$ cat src/rtl/alu_ctrl_sequencer.sv
// Registered ALU control decode with a one-entry valid/ready output stage.
// MULT/DIV hold the result back for a programmable number of cycles and raise busy meanwhile.
module alu_ctrl_sequencer #(
  parameter int unsigned ALUOP_W    = 3,
  parameter int unsigned FUNCT_W    = 6,
  parameter int unsigned CTRL_W     = 4,
  parameter int unsigned MUL_CYCLES = 4,
  parameter int unsigned DIV_CYCLES = 8
) (
  input  logic               clk,
  input  logic               reset,
  input  logic               in_valid,
  output logic               in_ready,
  input  logic [ALUOP_W-1:0] ALUOP,
  input  logic [FUNCT_W-1:0] FunctCode,
  output logic               out_valid,
  input  logic               out_ready,
  output logic [CTRL_W-1:0]  ALUOPcode,
  output logic               illegal,
  output logic               multicycle,
  output logic               busy
);

  localparam int unsigned MAX_CYCLES = (MUL_CYCLES > DIV_CYCLES) ? MUL_CYCLES : DIV_CYCLES;
  localparam int unsigned CNT_W      = $clog2(MAX_CYCLES) + 1;
  localparam logic [CNT_W-1:0] MUL_LOAD = CNT_W'(MUL_CYCLES - 1);
  localparam logic [CNT_W-1:0] DIV_LOAD = CNT_W'(DIV_CYCLES - 1);

  typedef enum logic [1:0] {StIdle, StHold, StCount} state_e;

  state_e            state_q;
  logic [CNT_W-1:0]  cnt_q;

  logic [CTRL_W-1:0] dec_code;
  logic              dec_illegal;
  logic              dec_multi;
  logic [CNT_W-1:0]  dec_load;
  logic              accept;

  always_comb begin
    dec_code    = '1;
    dec_illegal = 1'b1;
    dec_multi   = 1'b0;
    dec_load    = '0;
    case (ALUOP)
      ALUOP_W'(3'b100): begin dec_code = CTRL_W'(4'b0010); dec_illegal = 1'b0; end
      ALUOP_W'(3'b111): begin dec_code = CTRL_W'(4'b0110); dec_illegal = 1'b0; end
      ALUOP_W'(3'b101): begin dec_code = CTRL_W'(4'b0000); dec_illegal = 1'b0; end
      ALUOP_W'(3'b110): begin dec_code = CTRL_W'(4'b0001); dec_illegal = 1'b0; end
      ALUOP_W'(3'b010): begin
        dec_illegal = 1'b0;
        case (FunctCode)
          FUNCT_W'(6'b100000): dec_code = CTRL_W'(4'b0010);
          FUNCT_W'(6'b100010): dec_code = CTRL_W'(4'b0110);
          FUNCT_W'(6'b100100): dec_code = CTRL_W'(4'b0000);
          FUNCT_W'(6'b100101): dec_code = CTRL_W'(4'b0001);
          FUNCT_W'(6'b101010): dec_code = CTRL_W'(4'b0111);
          FUNCT_W'(6'b100111): dec_code = CTRL_W'(4'b1100);
          FUNCT_W'(6'b011000): begin
            dec_code  = CTRL_W'(4'b1000);
            dec_multi = 1'b1;
            dec_load  = MUL_LOAD;
          end
          FUNCT_W'(6'b011010): begin
            dec_code  = CTRL_W'(4'b1001);
            dec_multi = 1'b1;
            dec_load  = DIV_LOAD;
          end
          default: begin
            dec_code    = '1;
            dec_illegal = 1'b1;
          end
        endcase
      end
      default: begin
        dec_code    = '1;
        dec_illegal = 1'b1;
      end
    endcase
  end

  // HOLD passes out_ready straight through so a consumed result never costs a bubble.
  always_comb begin
    in_ready = 1'b0;
    case (state_q)
      StIdle:  in_ready = 1'b1;
      StHold:  in_ready = out_ready;
      default: in_ready = 1'b0;
    endcase
  end

  assign busy   = (state_q == StCount);
  assign accept = in_valid && in_ready;

  always_ff @(posedge clk) begin
    if (reset) begin
      state_q    <= StIdle;
      cnt_q      <= '0;
      out_valid  <= 1'b0;
      ALUOPcode  <= '0;
      illegal    <= 1'b0;
      multicycle <= 1'b0;
    end else begin
      case (state_q)
        StIdle, StHold: begin
          if (accept) begin
            ALUOPcode  <= dec_code;
            illegal    <= dec_illegal;
            multicycle <= dec_multi;
            // A load of zero means a one-cycle MULT/DIV: skip straight to HOLD.
            if (dec_multi && (dec_load != '0)) begin
              state_q   <= StCount;
              cnt_q     <= dec_load;
              out_valid <= 1'b0;
            end else begin
              state_q   <= StHold;
              out_valid <= 1'b1;
            end
          end else if ((state_q == StHold) && out_ready) begin
            state_q   <= StIdle;
            out_valid <= 1'b0;
          end
        end
        StCount: begin
          if (cnt_q != '0) begin
            cnt_q <= cnt_q - CNT_W'(1);
          end
          if (cnt_q <= CNT_W'(1)) begin
            state_q   <= StHold;
            out_valid <= 1'b1;
          end
        end
        default: begin
          state_q   <= StIdle;
          out_valid <= 1'b0;
        end
      endcase
    end
  end

endmodule

$ cat config.mk
export PLATFORM = asap7
export DESIGN_NAME = alu_ctrl_sequencer
export DESIGN_NICKNAME = d
export VERILOG_FILES = /design/src/rtl/alu_ctrl_sequencer.sv
export SDC_FILE = /design/constraint.sdc
export NUM_CORES = 1
export LEC_CHECK = 0
export ABC_CLOCK_PERIOD_IN_PS = 395
export BUFFER_PORTS_ARGS = -buffer_cell BUFx2_ASAP7_75t_R
export CAP_MARGIN = 20
export CORE_MARGIN = 0.75
export CORE_UTILIZATION = 48
export CORNER = WC
export CTS_BUF_LIST = BUFx16f_ASAP7_75t_R
export CTS_CLUSTER_DIAMETER = 5
export DETAILED_ROUTE_END_ITERATION = 16
export PLACE_DENSITY = 0.76
export SYNTH_ARGS = -nofsm -noshare
export SYNTH_HDL_FRONTEND = slang
export SYNTH_SLANG_ARGS = --single-unit
$ cat constraint.sdc
# times in ps, capacitances in fF
create_clock -name clk -period 395 [get_ports clk]
set_input_delay 39.5 -clock clk [delete_from_list [all_inputs] [get_ports clk]]
set_output_delay 39.5 -clock clk [all_outputs]
set_load 0.5 [all_outputs]
# ---- Word level (Yosys, flattened, before mapping)
# Cells that the tools add are included.
dict set report totals {
  output_inout_bits 9
  reg_bits 13
  word_cells 65
}
dict set report op_classes {
  n_eq_ne 20
  reduce_logical 14
  addsub 1
  magnitude_cmp 1
  muxes 23
}
# cell count
set ops {}
lappend ops {{== test 6 bit (second input constant)} 6}
lappend ops {{case mux 4 bit (8 select lines)} 1}
lappend ops {{case mux 4 bit (5 select lines)} 1}
lappend ops {{== test 3 bit (second input constant)} 4}
lappend ops {{== test 6 x 5 -> 1 bit (second input constant)} 2}
lappend ops {{2-to-1 mux 4 bit} 3}
lappend ops {{2-to-1 mux 2 bit} 4}
lappend ops {{case mux 4 bit (2 select lines)} 1}
lappend ops {{nonzero test 4 bit} 2}
lappend ops {{OR reduction 8 bit} 1}
lappend ops {{2-to-1 mux 1 bit} 7}
lappend ops {{case mux 1 bit (2 select lines)} 3}
lappend ops {{case mux 3 bit (2 select lines)} 1}
lappend ops {{less-or-equal comparator 4 x 1 -> 1 bit (second input constant)} 1}
lappend ops {{!= test 2 x 1 -> 1 bit (second input constant)} 2}
lappend ops {{!= test 2 bit (second input constant)} 2}
lappend ops {{case mux 2 bit (2 select lines)} 1}
lappend ops {{AND reduction 2 bit} 2}
lappend ops {{AND reduction 4 bit} 1}
lappend ops {{OR reduction 2 bit} 2}
lappend ops {{OR reduction 4 bit} 1}
lappend ops {{subtractor 4 x 1 -> 4 bit (second input constant)} 1}
lappend ops {{== test 3 x 2 -> 1 bit (second input constant)} 1}
lappend ops {{logical AND 1 bit} 3}
lappend ops {{other kinds (6)} 6}

# ---- Depth between registers and ports, before layout
# Gate-level depths: netlist of run 1.
dict set report depth {
  word_depth 8
  ltp_mapped 8
  ltp_nobuf 6
}

# ---- Least setup slack after synthesis of run 1
# No wires, ideal clock.
dict set report synth_path {
  kind {register -> register}
  startpoint {register state_q[0]}
  endpoint {register cnt_q[2]}
  arrival_time_ps 369.3
  slack_ps -1.1
  setup_time_ps 26.9
  path_stages_with_launch 9
  required_time_ps 368.1
  n_path_buf 2
  path_cell_list {DFFHQNx1 -> OA21x2 -> BUFx6f -> NAND2x2 -> OR4x1 -> OA21x2 -> NAND2x1 -> OA211x2 -> BUFx6f}
}
dict set report synth_between {
  elab_chain_len 5
  word_cells_on_any_way 12
}
# element line_no
set synth_lines {}
lappend synth_lines {{start: declaration} 31} ;# state_e state_q;
lappend synth_lines {{start signal: assignment} 97} ;# state_q <= StIdle;
lappend synth_lines {{start signal: assignment} 112} ;# state_q <= StCount;
lappend synth_lines {{start signal: assignment} 116} ;# state_q <= StHold;
lappend synth_lines {{== test 2 x 1 -> 1 bit / logical NOT 2 bit (equally long branches)} 85} ;# case (state_q)
lappend synth_lines {{case mux 1 bit (2 select lines) *} 85}
lappend synth_lines {{named net in_ready} 13} ;# output logic in_ready,
lappend synth_lines {{logical AND 1 bit *} 93} ;# assign accept = in_valid && in_ready;
lappend synth_lines {{!= test 2 bit (no source line) *} -}
lappend synth_lines {{AND reduction 4 bit (no source line) *} -}
lappend synth_lines {{end signal: assignment} 113} ;# cnt_q <= dec_load;
lappend synth_lines {{end signal: assignment} 126} ;# cnt_q <= cnt_q - CNT_W'(1);
lappend synth_lines {{end: declaration} 32} ;# logic [CNT_W-1:0] cnt_q;
# The timed path passes the listed nets; every way through them passes the cells marked *.
# A chain may end at the register's enable or synchronous reset.

# ---- Final worst setup path of run 1
dict set report layout_path {
  startpoint {register state_q[1]}
  endpoint {register cnt_q[2]}
}
dict set report layout_between {
  elab_chain_len 5
  word_cells_on_any_way 12
}
# element line_no
set layout_lines {}
lappend layout_lines {{== test 2 x 1 -> 1 bit / logical NOT 2 bit (equally long branches)} {85, 104}}
lappend layout_lines {{case mux 1 bit (2 select lines)} 85}
lappend layout_lines {{logical AND 1 bit} 93}
lappend layout_lines {{!= test 2 bit (no source line)} -}
lappend layout_lines {{AND reduction 4 bit (no source line)} -}
# Several ways; a longest one is shown, not always the timed one.

==> results.yml, run 1 <==
run_status:
  run_status: "finished clean"
sta:
  maxSlewViolCount: 0
  fin_crit_sh: 0.850
  grt_setup_unrepaired: "false"
  final_hold_viol_count: 0
  holdWs_ps: 32.1
  slew_headroom: 0.715
  worst-slew-pin-transition_ps: 91.3
  fin_skew_ps: 1.29
  setup_total_negative_slack_ps: 0
  maxClockFrequency_mhz: 2980
  post-route-min-period_ps: 336
  setup_viol: 0
die:
  io-pin-count: 22
  start_util: 0.496
  fp-row-count: 18
  die_footprint_um2: 42.2
  core_ar_um2: 24.1
  fp.dieW_um: 6.49
  floorplan.die.height_um: 6.49
global_route:
  first_pass_grt_wire_length_um: 382
  global_route.overflow_total: 0
  grt_pass1_vias: 960
  grt_use_total: 0.0706
  grt_start_max_net_pins: 9
finish:
  final_cells: 162
  diodes: 0
  fin_nets: 140
  share_of_cells_above_drive_strength_1: 0.421
  design_area_um2: 15.1
  ff_latch_area_um2: 3.50
  multiInputGateArea_um2: 6.94
  area_growth_pct: 26.3
  fill_cells: 143
clocking:
  clock_tree.buffer_depth: 2
  cts_made_buffers: 3
  root_buffer: "BUFx16f_ASAP7_75t_R"
  clock-sinks: 12
  number_of_gates_resized_after_cts: 0
  postCtsSetupRepairBufs: 0
  clk_slew_on_worst_s_h_paths_ps: 12
  clk-insertion-delay-late_ps: 49
  tritoncts: "built"
  cts-hold-fix-buffers: 0
  cts_max_level: 1
placement:
  portBuffers: 21
  dp_cells: 158
  placed_area_um2: 14.1
  placed_wire_length_estimate_um: 177
  place_congestion: 0.517
power:
  p_int_mw: 0.0781
  net_switching_component_of_the_power_mw: 0.0200
  switching_share: 0.203
  pwr-share-comb: 0.135
  finalPower_mw: 0.0982
  seq_power_share: 0.311
  p_per_area_mw_per_mm2: 6500
  pwr-share-clk: 0.555
  static-leakage-power_nw: 192
  worst_ir_drop_vdd_mv: 3.41
min_path:
  min-delay-path-class: "primary input to flop"
  worst_hold_path.num_cells: 2
  hold_wc_startpoint: "reset"
  hold_path_end: "cnt_q[0]"
detailed_routing:
  route.antenna.remaining_nets: 0
  drt-pass1-iter-count: 2
  totalWireLength_um: 226
  dr.first_iter.drc_count: 54
  wl_per_cell_um: 1.40
  via_count: 973
  via_per_inst: 6.01
  remaining_drcs: 0
synthesis:
  synthFlopType: "DFFHQNx1_ASAP7_75t_R"
  synthTopCellsByArea: "DFFHQNx1_ASAP7_75t_R 29%, OA211x2_ASAP7_75t_R 8.8%, INVx1_ASAP7_75t_R 7.3%, OA21x2_ASAP7_75t_R 6.8%, NAND2x1_ASAP7_75t_R 5.1%"
  syn-mean-instance-area_um2: 0.114
  synth.ff_latch_count: 12
  netlist-cell-type-count: 27
  share_of_flip_flops_with_an_asynchronous_set_or_reset_after_synthesis: 0
  synth_cells: 105
  ys_warn_count: 1
  cell_with_the_most_instances_after_synthesis: "INVx1_ASAP7_75t_R"
  mappedNetlistArea_um2: 12.0
  synth.top_cells.by_count: "20 x INVx1_ASAP7_75t_R, 12 x DFFHQNx1_ASAP7_75t_R, 9 x OA211x2_ASAP7_75t_R, 8 x OA21x2_ASAP7_75t_R, 7 x NAND2x1_ASAP7_75t_R"
  synth_top_cell_by_area: "DFFHQNx1_ASAP7_75t_R"
  ys_seq_area_frac: 0.292
  synth.net_count: 118
  synthDominantCellAreaShare: 0.292
setup_path:
  category_of_the_critical_setup_timing_path: "flop to flop"
  worst-endpoint-required_ps: 425
  cpMaxStageDelayCell: "DFFHQNx1_ASAP7_75t_R"
  critPathMaxFanout: 4
  r2r_slack_ps: 59
  worst-r2r-cell-count: 6
  worst_path_most_repeated_cell: "OA21x2_ASAP7_75t_R"
  reg2reg_from: "state_q[1]"
  r2r_end: "cnt_q[2]"
  start_kind: "flop"
  crit_chain: "OA21x2 -> NAND2x2 -> OR4x1 -> OA21x2 -> NAND2x1 -> OA211x2"
  timing.critical_path.arrival_ps: 366
  endpoint_kind: "flop"
  critical_path.max_stage_delay_ps: 82
job:
  drv_cap: 0
==> logic make-up after synthesis <==
group                  after synthesis  share of synthesized area
AO/OA/AOI/OAI                       30                      0.285
XOR/XNOR                             1                     0.0134
buffers and inverters               27                      0.128
flip-flops                          12                      0.292
AND/OR/NAND/NOR                     35                      0.281
==> flip-flops by register name, indices dropped and copies added, names as in the netlist <==
name	count
ALUOPcode	4
cnt_q	4
illegal	1
multicycle	1
state_q	2
==> power by group through the flow <==
stage | clock (mW) | sequential (mW) | combinational (mW)
final | 0.0545 | 0.0305 | 0.0132
after global routing | 0.0561 | 0.0306 | 0.0140
after CTS | 0.0549 | 0.0305 | 0.0132
after detailed placement | 0 | 0.0311 | 0.0131
after global placement | 0 | 0.0311 | 0.0130
after floorplan | 0 | 0.0311 | 0.00879
==> area by class of cell <==
type	count	share of cell area
multi-input combinational	66	0.459
sequential	12	0.231
timing repair buffer	23	0.111
tap	36	0.0694
clock inverter	1	0.00386
clock buffer	3	0.0636
inverter	21	0.0617
==> worst max-delay path by stage <==
stage                       startpoint       end  cells past startpoint
after floorplan             state_q[0]  cnt_q[2]                      8
after global routing        state_q[1]  cnt_q[2]                      6
after global placement    FunctCode[0]  cnt_q[1]                      6
after detailed placement  FunctCode[0]  cnt_q[2]                      6
final                       state_q[1]  cnt_q[2]                      6
after CTS                   state_q[1]  cnt_q[2]                      6
==> critical path, delay by kind of cell, from the launching register on <==
kind	cells	cell delay, ps
AO/OA/AOI/OAI	3	136
AND/OR/NAND/NOR	3	99
flip-flops	1	82
==> cell usage in the layout (no fill, tap or decap), drive strengths merged <==
master,synthesis,routed
AND2,3,3
AND3,6,6
AND4,2,2
AO21,3,3
AO22,2,2
AO221,1,1
AO32,2,2
AOI21,2,2
AOI211,1,1
BUF,6,26
DFFHQN,12,12
INV,21,22
NAND2,8,8
NAND3,1,1
NOR2,5,5
OA21,8,8
OA211,9,9
OAI21,2,2
OR3,5,5
OR4,3,3
OR5,2,2
XNOR2,1,1
==> per-layer routing <==
metal	vias up	routed length [µm]	track usage
M3	41	109	0.140
M2	512	91	0.149
M4	15	13	0.0171
M7	-	0	0
M5	0	11	0.0397
M6	0	0	0
M1	405	-	-
==> through the flow <==
stage,utilization,worst slack [ps]
2_1_floorplan,-,5.48
4_1_cts,0.626,60.4
5_1_grt,0.626,45.0
3_3_place_gp,0.584,31.2
6_report,0.626,59.3
3_5_place_dp,0.584,28.3
(Power assumes the default switching activity.)
==> run 2, diff against run 1 <==
Settings changed: ABC_AREA from default to 1, ABC_CLOCK_PERIOD_IN_PS 395 to 310, CORE_UTILIZATION 48 to 56, PLACE_DENSITY 0.76 to 0.81.
Clock period 395 ps to 310 ps, I/O delays scaled along.
==> results.yml, run 2 <==
global_route:
  global_route.overflow_total: 0
  grt_use_total: 0.0779
  first_pass_grt_wire_length_um: 445
  grt_start_max_net_pins: 10
  grt_pass1_vias: 1153
power:
  p_per_area_mw_per_mm2: 6610
  finalPower_mw: 0.131
  static-leakage-power_nw: 255
  worst_ir_drop_vdd_mv: 5.46
synthesis:
  synth_top_cell_by_area: "DFFHQNx1_ASAP7_75t_R"
  synthTopCellsByArea: "DFFHQNx1_ASAP7_75t_R 22%, AOI21x1_ASAP7_75t_R 9.0%, NOR2x1_ASAP7_75t_R 9.0%, NAND2x2_ASAP7_75t_R 5.6%, NOR2x2_ASAP7_75t_R 5.6%"
  synth_cells: 129
  netlist-cell-type-count: 28
  synthFlopType: "DFFHQNx1_ASAP7_75t_R"
  synthDominantCellAreaShare: 0.225
  cell_with_the_most_instances_after_synthesis: "INVx1_ASAP7_75t_R"
  ys_warn_count: 1
  syn-mean-instance-area_um2: 0.121
  ys_seq_area_frac: 0.225
  share_of_flip_flops_with_an_asynchronous_set_or_reset_after_synthesis: 0
  synth.top_cells.by_count: "18 x INVx1_ASAP7_75t_R, 16 x NOR2x1_ASAP7_75t_R, 12 x AOI21x1_ASAP7_75t_R, 12 x DFFHQNx1_ASAP7_75t_R"
  mappedNetlistArea_um2: 15.6
  synth.net_count: 142
  synth.ff_latch_count: 12
finish:
  biggestRegsByFlops: "ALUOPcode x4, cnt_q x4, state_q x2"
  final_common_cell: "BUFx2_ASAP7_75t_R"
  share_of_cells_above_drive_strength_1: 0.476
  diodes: 0
  design_area_um2: 19.9
  fin_nets: 179
  most_frequent_cells_in_the_layout: "34 x BUFx2_ASAP7_75t_R, 18 x INVx1_ASAP7_75t_R, 15 x NOR2x1_ASAP7_75t_R"
  fill_cells: 144
  area_growth_pct: 27.9
detailed_routing:
  via_per_inst: 5.43
  route.antenna.remaining_nets: 0
  remaining_drcs: 0
  dr.first_iter.drc_count: 15
  totalWireLength_um: 248
  drt-pass1-iter-count: 2
  wl_per_cell_um: 1.23
  via_count: 1096
sta:
  setup_viol: 0
  post-route-worst-setup-slack_ps: 1.37
  final_hold_viol_count: 0
  slew_headroom: 0.786
  maxClockFrequency_mhz: 3240
  grt_setup_unrepaired: "true"
  fin_crit_sh: 0.996
  fin_skew_ps: 1.02
  post-route-min-period_ps: 309
  setup_total_negative_slack_ps: 0
  maxSlewViolCount: 0
  worst-slew-pin-transition_ps: 68.5
clocking:
  clk_slew_on_worst_s_h_paths_ps: 12
  cts_max_level: 1
  clock-sinks: 12
  cts_made_buffers: 3
  clock_tree.buffer_depth: 2
  tritoncts: "built"
  root_buffer: "BUFx16f_ASAP7_75t_R"
  clk-insertion-delay-late_ps: 48
setup_path:
  worst-r2r-cell-count: 6
  critical_path_depth: 6
  category_of_the_critical_setup_timing_path: "flop to flop"
  crit_chain: "OAI21x1 -> NOR2x2 -> BUFx3 -> AO21x2 -> OAI21x1 -> NOR2x2"
  r2r_end: "cnt_q[2]"
  critical_path.max_stage_delay_ps: 96
  reg2reg_from: "state_q[0]"
  critPathTopFamily: "compound AO/OA/AOI/OAI gates"
  crit_path_start: "state_q[0]"
  timing.critical_path.arrival_ps: 351
  cpMaxStageDelayCell: "DFFHQNx1_ASAP7_75t_R"
  critPathMaxFanout: 3
  endpoint_kind: "flop"
  r2r_slack_ps: 1
  start_kind: "flop"
  worst-endpoint-required_ps: 352
  cp.buffers_inverters: 1
  critPathCapture: "cnt_q[2]"
placement:
  portBuffers: 21
  placed_wire_length_estimate_um: 220
  place_worst_setup_slack_ps: 2.33
  placed_area_um2: 18.6
  place_congestion: 0.490
die:
  core_ar_um2: 26.9
  start_util: 0.579
  floorplan.die.height_um: 6.77
  io-pin-count: 22
  fp.dieW_um: 6.77
  fp-row-count: 19
  die_footprint_um2: 45.8
run_status:
  run_status: "finished clean"
min_path:
  min-delay-path-class: "primary input to flop"
job:
  drv_cap: 0
==> run 2: cell types whose count changed after synthesis, moves of 4 or more <==
| cell | before | now |
|---|---|---|
| NOR2x1_ASAP7_75t_R | 5 | 16 |
| AOI21x1_ASAP7_75t_R | 2 | 12 |
| OA211x2_ASAP7_75t_R | 9 | 1 |
| NOR2x2_ASAP7_75t_R | 0 | 6 |
| NAND2x2_ASAP7_75t_R | 1 | 6 |
| OAI21x1_ASAP7_75t_R | 2 | 7 |
| AO21x1_ASAP7_75t_R | 3 | 7 |
| INVx2_ASAP7_75t_R | 1 | 5 |
| OR3x1_ASAP7_75t_R | 5 | 1 |
==> run 2: cells by family after synthesis <==
kind of cell / after synthesis / synth area share
AND/OR/NAND/NOR: 52 / 0.415
buffers and inverters: 31 / 0.120
flip-flops: 12 / 0.225
AO/OA/AOI/OAI: 34 / 0.240
==> run 2: per-layer routing <==
metal / part of all wire / global-route usage / routed length [µm]
M2: 0.34 / 0.154 / 85
M4: 0.060 / 0.0145 / 15
M5: 0.032 / 0.0301 / 8
M3: 0.56 / 0.177 / 139
M7: 0 / 0 / 0
M6: 0 / 0 / 0
==> run 2: area by class of cell <==
type / count / area [µm²] / share of cell area
Timing Repair Buffer: 35 / 2.57 / 0.129
Inverter: 28 / 1.52 / 0.0762
Sequential cell: 12 / 3.50 / 0.176
Tap cell: 38 / 1.11 / 0.0557
Multi-Input combinational cell: 86 / 10.2 / 0.515
Clock buffer: 3 / 0.962 / 0.0484
==> run 2: how the worst min path moves through the flow <==
| stage | startpoint | endpoint | slack [ps] | cells past startpoint |
|---|---|---|---|---|
| finish | reset | illegal | 23 | 2 |
| detailed placement | reset | state_q[0] | 74 | 2 |
| global placement | reset | state_q[0] | 74 | 2 |
| global route | reset | illegal | 26 | 2 |
| CTS | reset | state_q[0] | 22 | 2 |
| floorplan | out_ready | state_q[0] | 49 | 2 |
==> run 2: what timing repair did <==
action / in CTS / in global routing
hold buffers: 0 / 0
gates resized for setup: 0 / 2
setup endpoints to repair: 0 / 5
setup buffers: 0 / 4
==> run 2: worst reg2reg max path, delay by kind of cell (launching register included) <==
kind / cells / stage delay (ps)
AO/OA/AOI/OAI: 3 / 120
buffers and inverters: 1 / 35
flip-flops: 1 / 96
AND/OR/NAND/NOR: 2 / 52
==> run 2: power by group <==
group | total [mW] | switching (mW) | internal, mW
Combinational | 0.0246 | 0.0141 | 0.0104
Sequential | 0.0397 | 0.00102 | 0.0386
Clock | 0.0672 | 0.0150 | 0.0521
==> run 2: per-stage QoR <==
step,utilization,hold slack (ps),cells
floorplan,-,48.9,129
global placement,0.691,74.0,195
detailed placement,0.691,73.7,195
CTS,0.727,22.3,198
global route,0.741,26.3,202
finish,0.741,22.7,202
==> run 3, diff against run 2 <==
Settings changed: PLACE_DENSITY 0.81 to 0.8, REMOVE_ABC_BUFFERS from default to 1.
==> results.yml, run 3 (same netlist as run 2, synthesis figures left out) <==
run_status:
  run_status: "finished clean"
finish:
  final_common_cell: "BUFx2_ASAP7_75t_R"
  share_of_cells_above_drive_strength_1: 0.463
  area_growth_pct: 26.9
  postLayoutCoreUtil: 0.735
  most_frequent_cells_in_the_layout: "28 x BUFx2_ASAP7_75t_R, 18 x INVx1_ASAP7_75t_R, 16 x NOR2x1_ASAP7_75t_R"
  biggestRegsByFlops: "ALUOPcode x4, cnt_q x4, state_q x2"
  design_area_um2: 19.7
  diodes: 0
  fin_nets: 175
  fill_cells: 139
setup_path:
  timing.critical_path.arrival_ps: 348
  endpoint_kind: "flop"
  category_of_the_critical_setup_timing_path: "flop to flop"
  r2r_end: "cnt_q[2]"
  worst-r2r-cell-count: 6
  critPathMaxFanout: 5
  start_kind: "flop"
  worst-endpoint-required_ps: 352
  r2r_slack_ps: 4
  reg2reg_from: "state_q[0]"
clocking:
  tritoncts: "built"
  clock-sinks: 12
  cts-hold-fix-buffers: 0
  clk_slew_on_worst_s_h_paths_ps: 12
  cts_max_level: 1
  cts_made_buffers: 3
  root_buffer: "BUFx16f_ASAP7_75t_R"
  clk-insertion-delay-late_ps: 48
  clock_tree.buffer_depth: 2
power:
  static-leakage-power_nw: 254
  p_per_area_mw_per_mm2: 6660
  worst_ir_drop_vdd_mv: 5.61
placement:
  placed_area_um2: 18.6
  place_worst_setup_slack_ps: 3.23
  place_congestion: 0.486
  placed_wire_length_estimate_um: 219
  portBuffers: 21
die:
  fp-row-count: 19
  fp.dieW_um: 6.77
  io-pin-count: 22
  core_ar_um2: 26.9
  die_footprint_um2: 45.8
  floorplan.die.height_um: 6.77
  start_util: 0.579
detailed_routing:
  routed.top_layer: "M5"
  via_per_inst: 5.40
  wl_m3_um: 134
  remaining_drcs: 0
  dr.first_iter.drc_count: 6
  via_count: 1070
  wl_per_cell_um: 1.27
  route.antenna.remaining_nets: 0
  m4RoutedLength_um: 14
  drt-pass1-iter-count: 3
  totalWireLength_um: 252
  wl_m2_um: 93
sta:
  grt_setup_unrepaired: "true"
  worst-slew-pin-transition_ps: 77.8
  final_hold_viol_count: 0
  fin_crit_sh: 0.986
  setup_viol: 0
  post-route-min-period_ps: 306
  maxSlewViolCount: 0
  post-route-worst-setup-slack_ps: 4.38
  maxClockFrequency_mhz: 3270
  holdWs_ps: 23.1
  slew_headroom: 0.757
  setup_total_negative_slack_ps: 0
  fin_skew_ps: 1.44
min_path:
  hold_path_end: "illegal"
  worst_hold_path.num_cells: 2
  hold_wc_startpoint: "reset"
  min-delay-path-class: "primary input to flop"
global_route:
  grt_pass1_vias: 1092
  grt_use_total: 0.0762
  first_pass_grt_wire_length_um: 427
  global_route.overflow_total: 0
  grt_start_max_net_pins: 10
job:
  drv_cap: 0
[run 3: repair_timing]
action	4_1_cts	5_1_grt
setup buffers	0	2
setup endpoints to repair	0	3
gates resized for setup	0	2
[run 3: worst max path at each step]
| stage | from | to | slack (ps) | depth (start not counted) |
|---|---|---|---|---|
| 6_report | state_q[0] | cnt_q[2] | 4 | 6 |
| 5_1_grt | state_q[0] | cnt_q[2] | -8 | 6 |
| 4_1_cts | state_q[0] | cnt_q[2] | 3 | 6 |
| 3_5_place_dp | cnt_q[0] | cnt_q[2] | 3 | 7 |
| 3_3_place_gp | state_q[1] | cnt_q[1] | 8 | 6 |
| 2_1_floorplan | state_q[0] | cnt_q[2] | -16 | 7 |
[run 3: per-layer routing]
metal  up-vias  track usage
M1         462            -
M2         551        0.151
M3          45        0.169
M4          12       0.0175
M5           0       0.0301
M6           0            0
M7           -            0
[run 3: stage by stage]
| stage | total power, mW | cells |
|---|---|---|
| floorplan | 0.0561 | 126 |
| global placement | 0.0644 | 193 |
| detailed placement | 0.0648 | 193 |
| CTS | 0.132 | 196 |
| global route | 0.135 | 198 |
| finish | 0.132 | 198 |
[run 3: final cells by class]
type                    count  area [µm²]  area share
multi-input cells          86        10.2       0.519
flip-flops and latches     12        3.50       0.177
repair buffers             31        2.42       0.123
inverters                  28        1.50      0.0761
well taps                  38        1.11      0.0561
clock buffers               3       0.962      0.0487
[run 3: where the power goes]
group	internal, mW	switching [mW]
combinational	0.0105	0.0140
sequential	0.0386	0.00115
clock	0.0521	0.0149
[run 3: worst max-delay path, stage by stage (launching register included)]
cell,delay [ps]
DFFHQNx1_ASAP7_75t_R,101
NAND2x2_ASAP7_75t_R,53
INVx6_ASAP7_75t_R,20
AND2x4_ASAP7_75t_R,34
AO21x2_ASAP7_75t_R,45
OAI21x1_ASAP7_75t_R,28
NOR2x2_ASAP7_75t_R,18
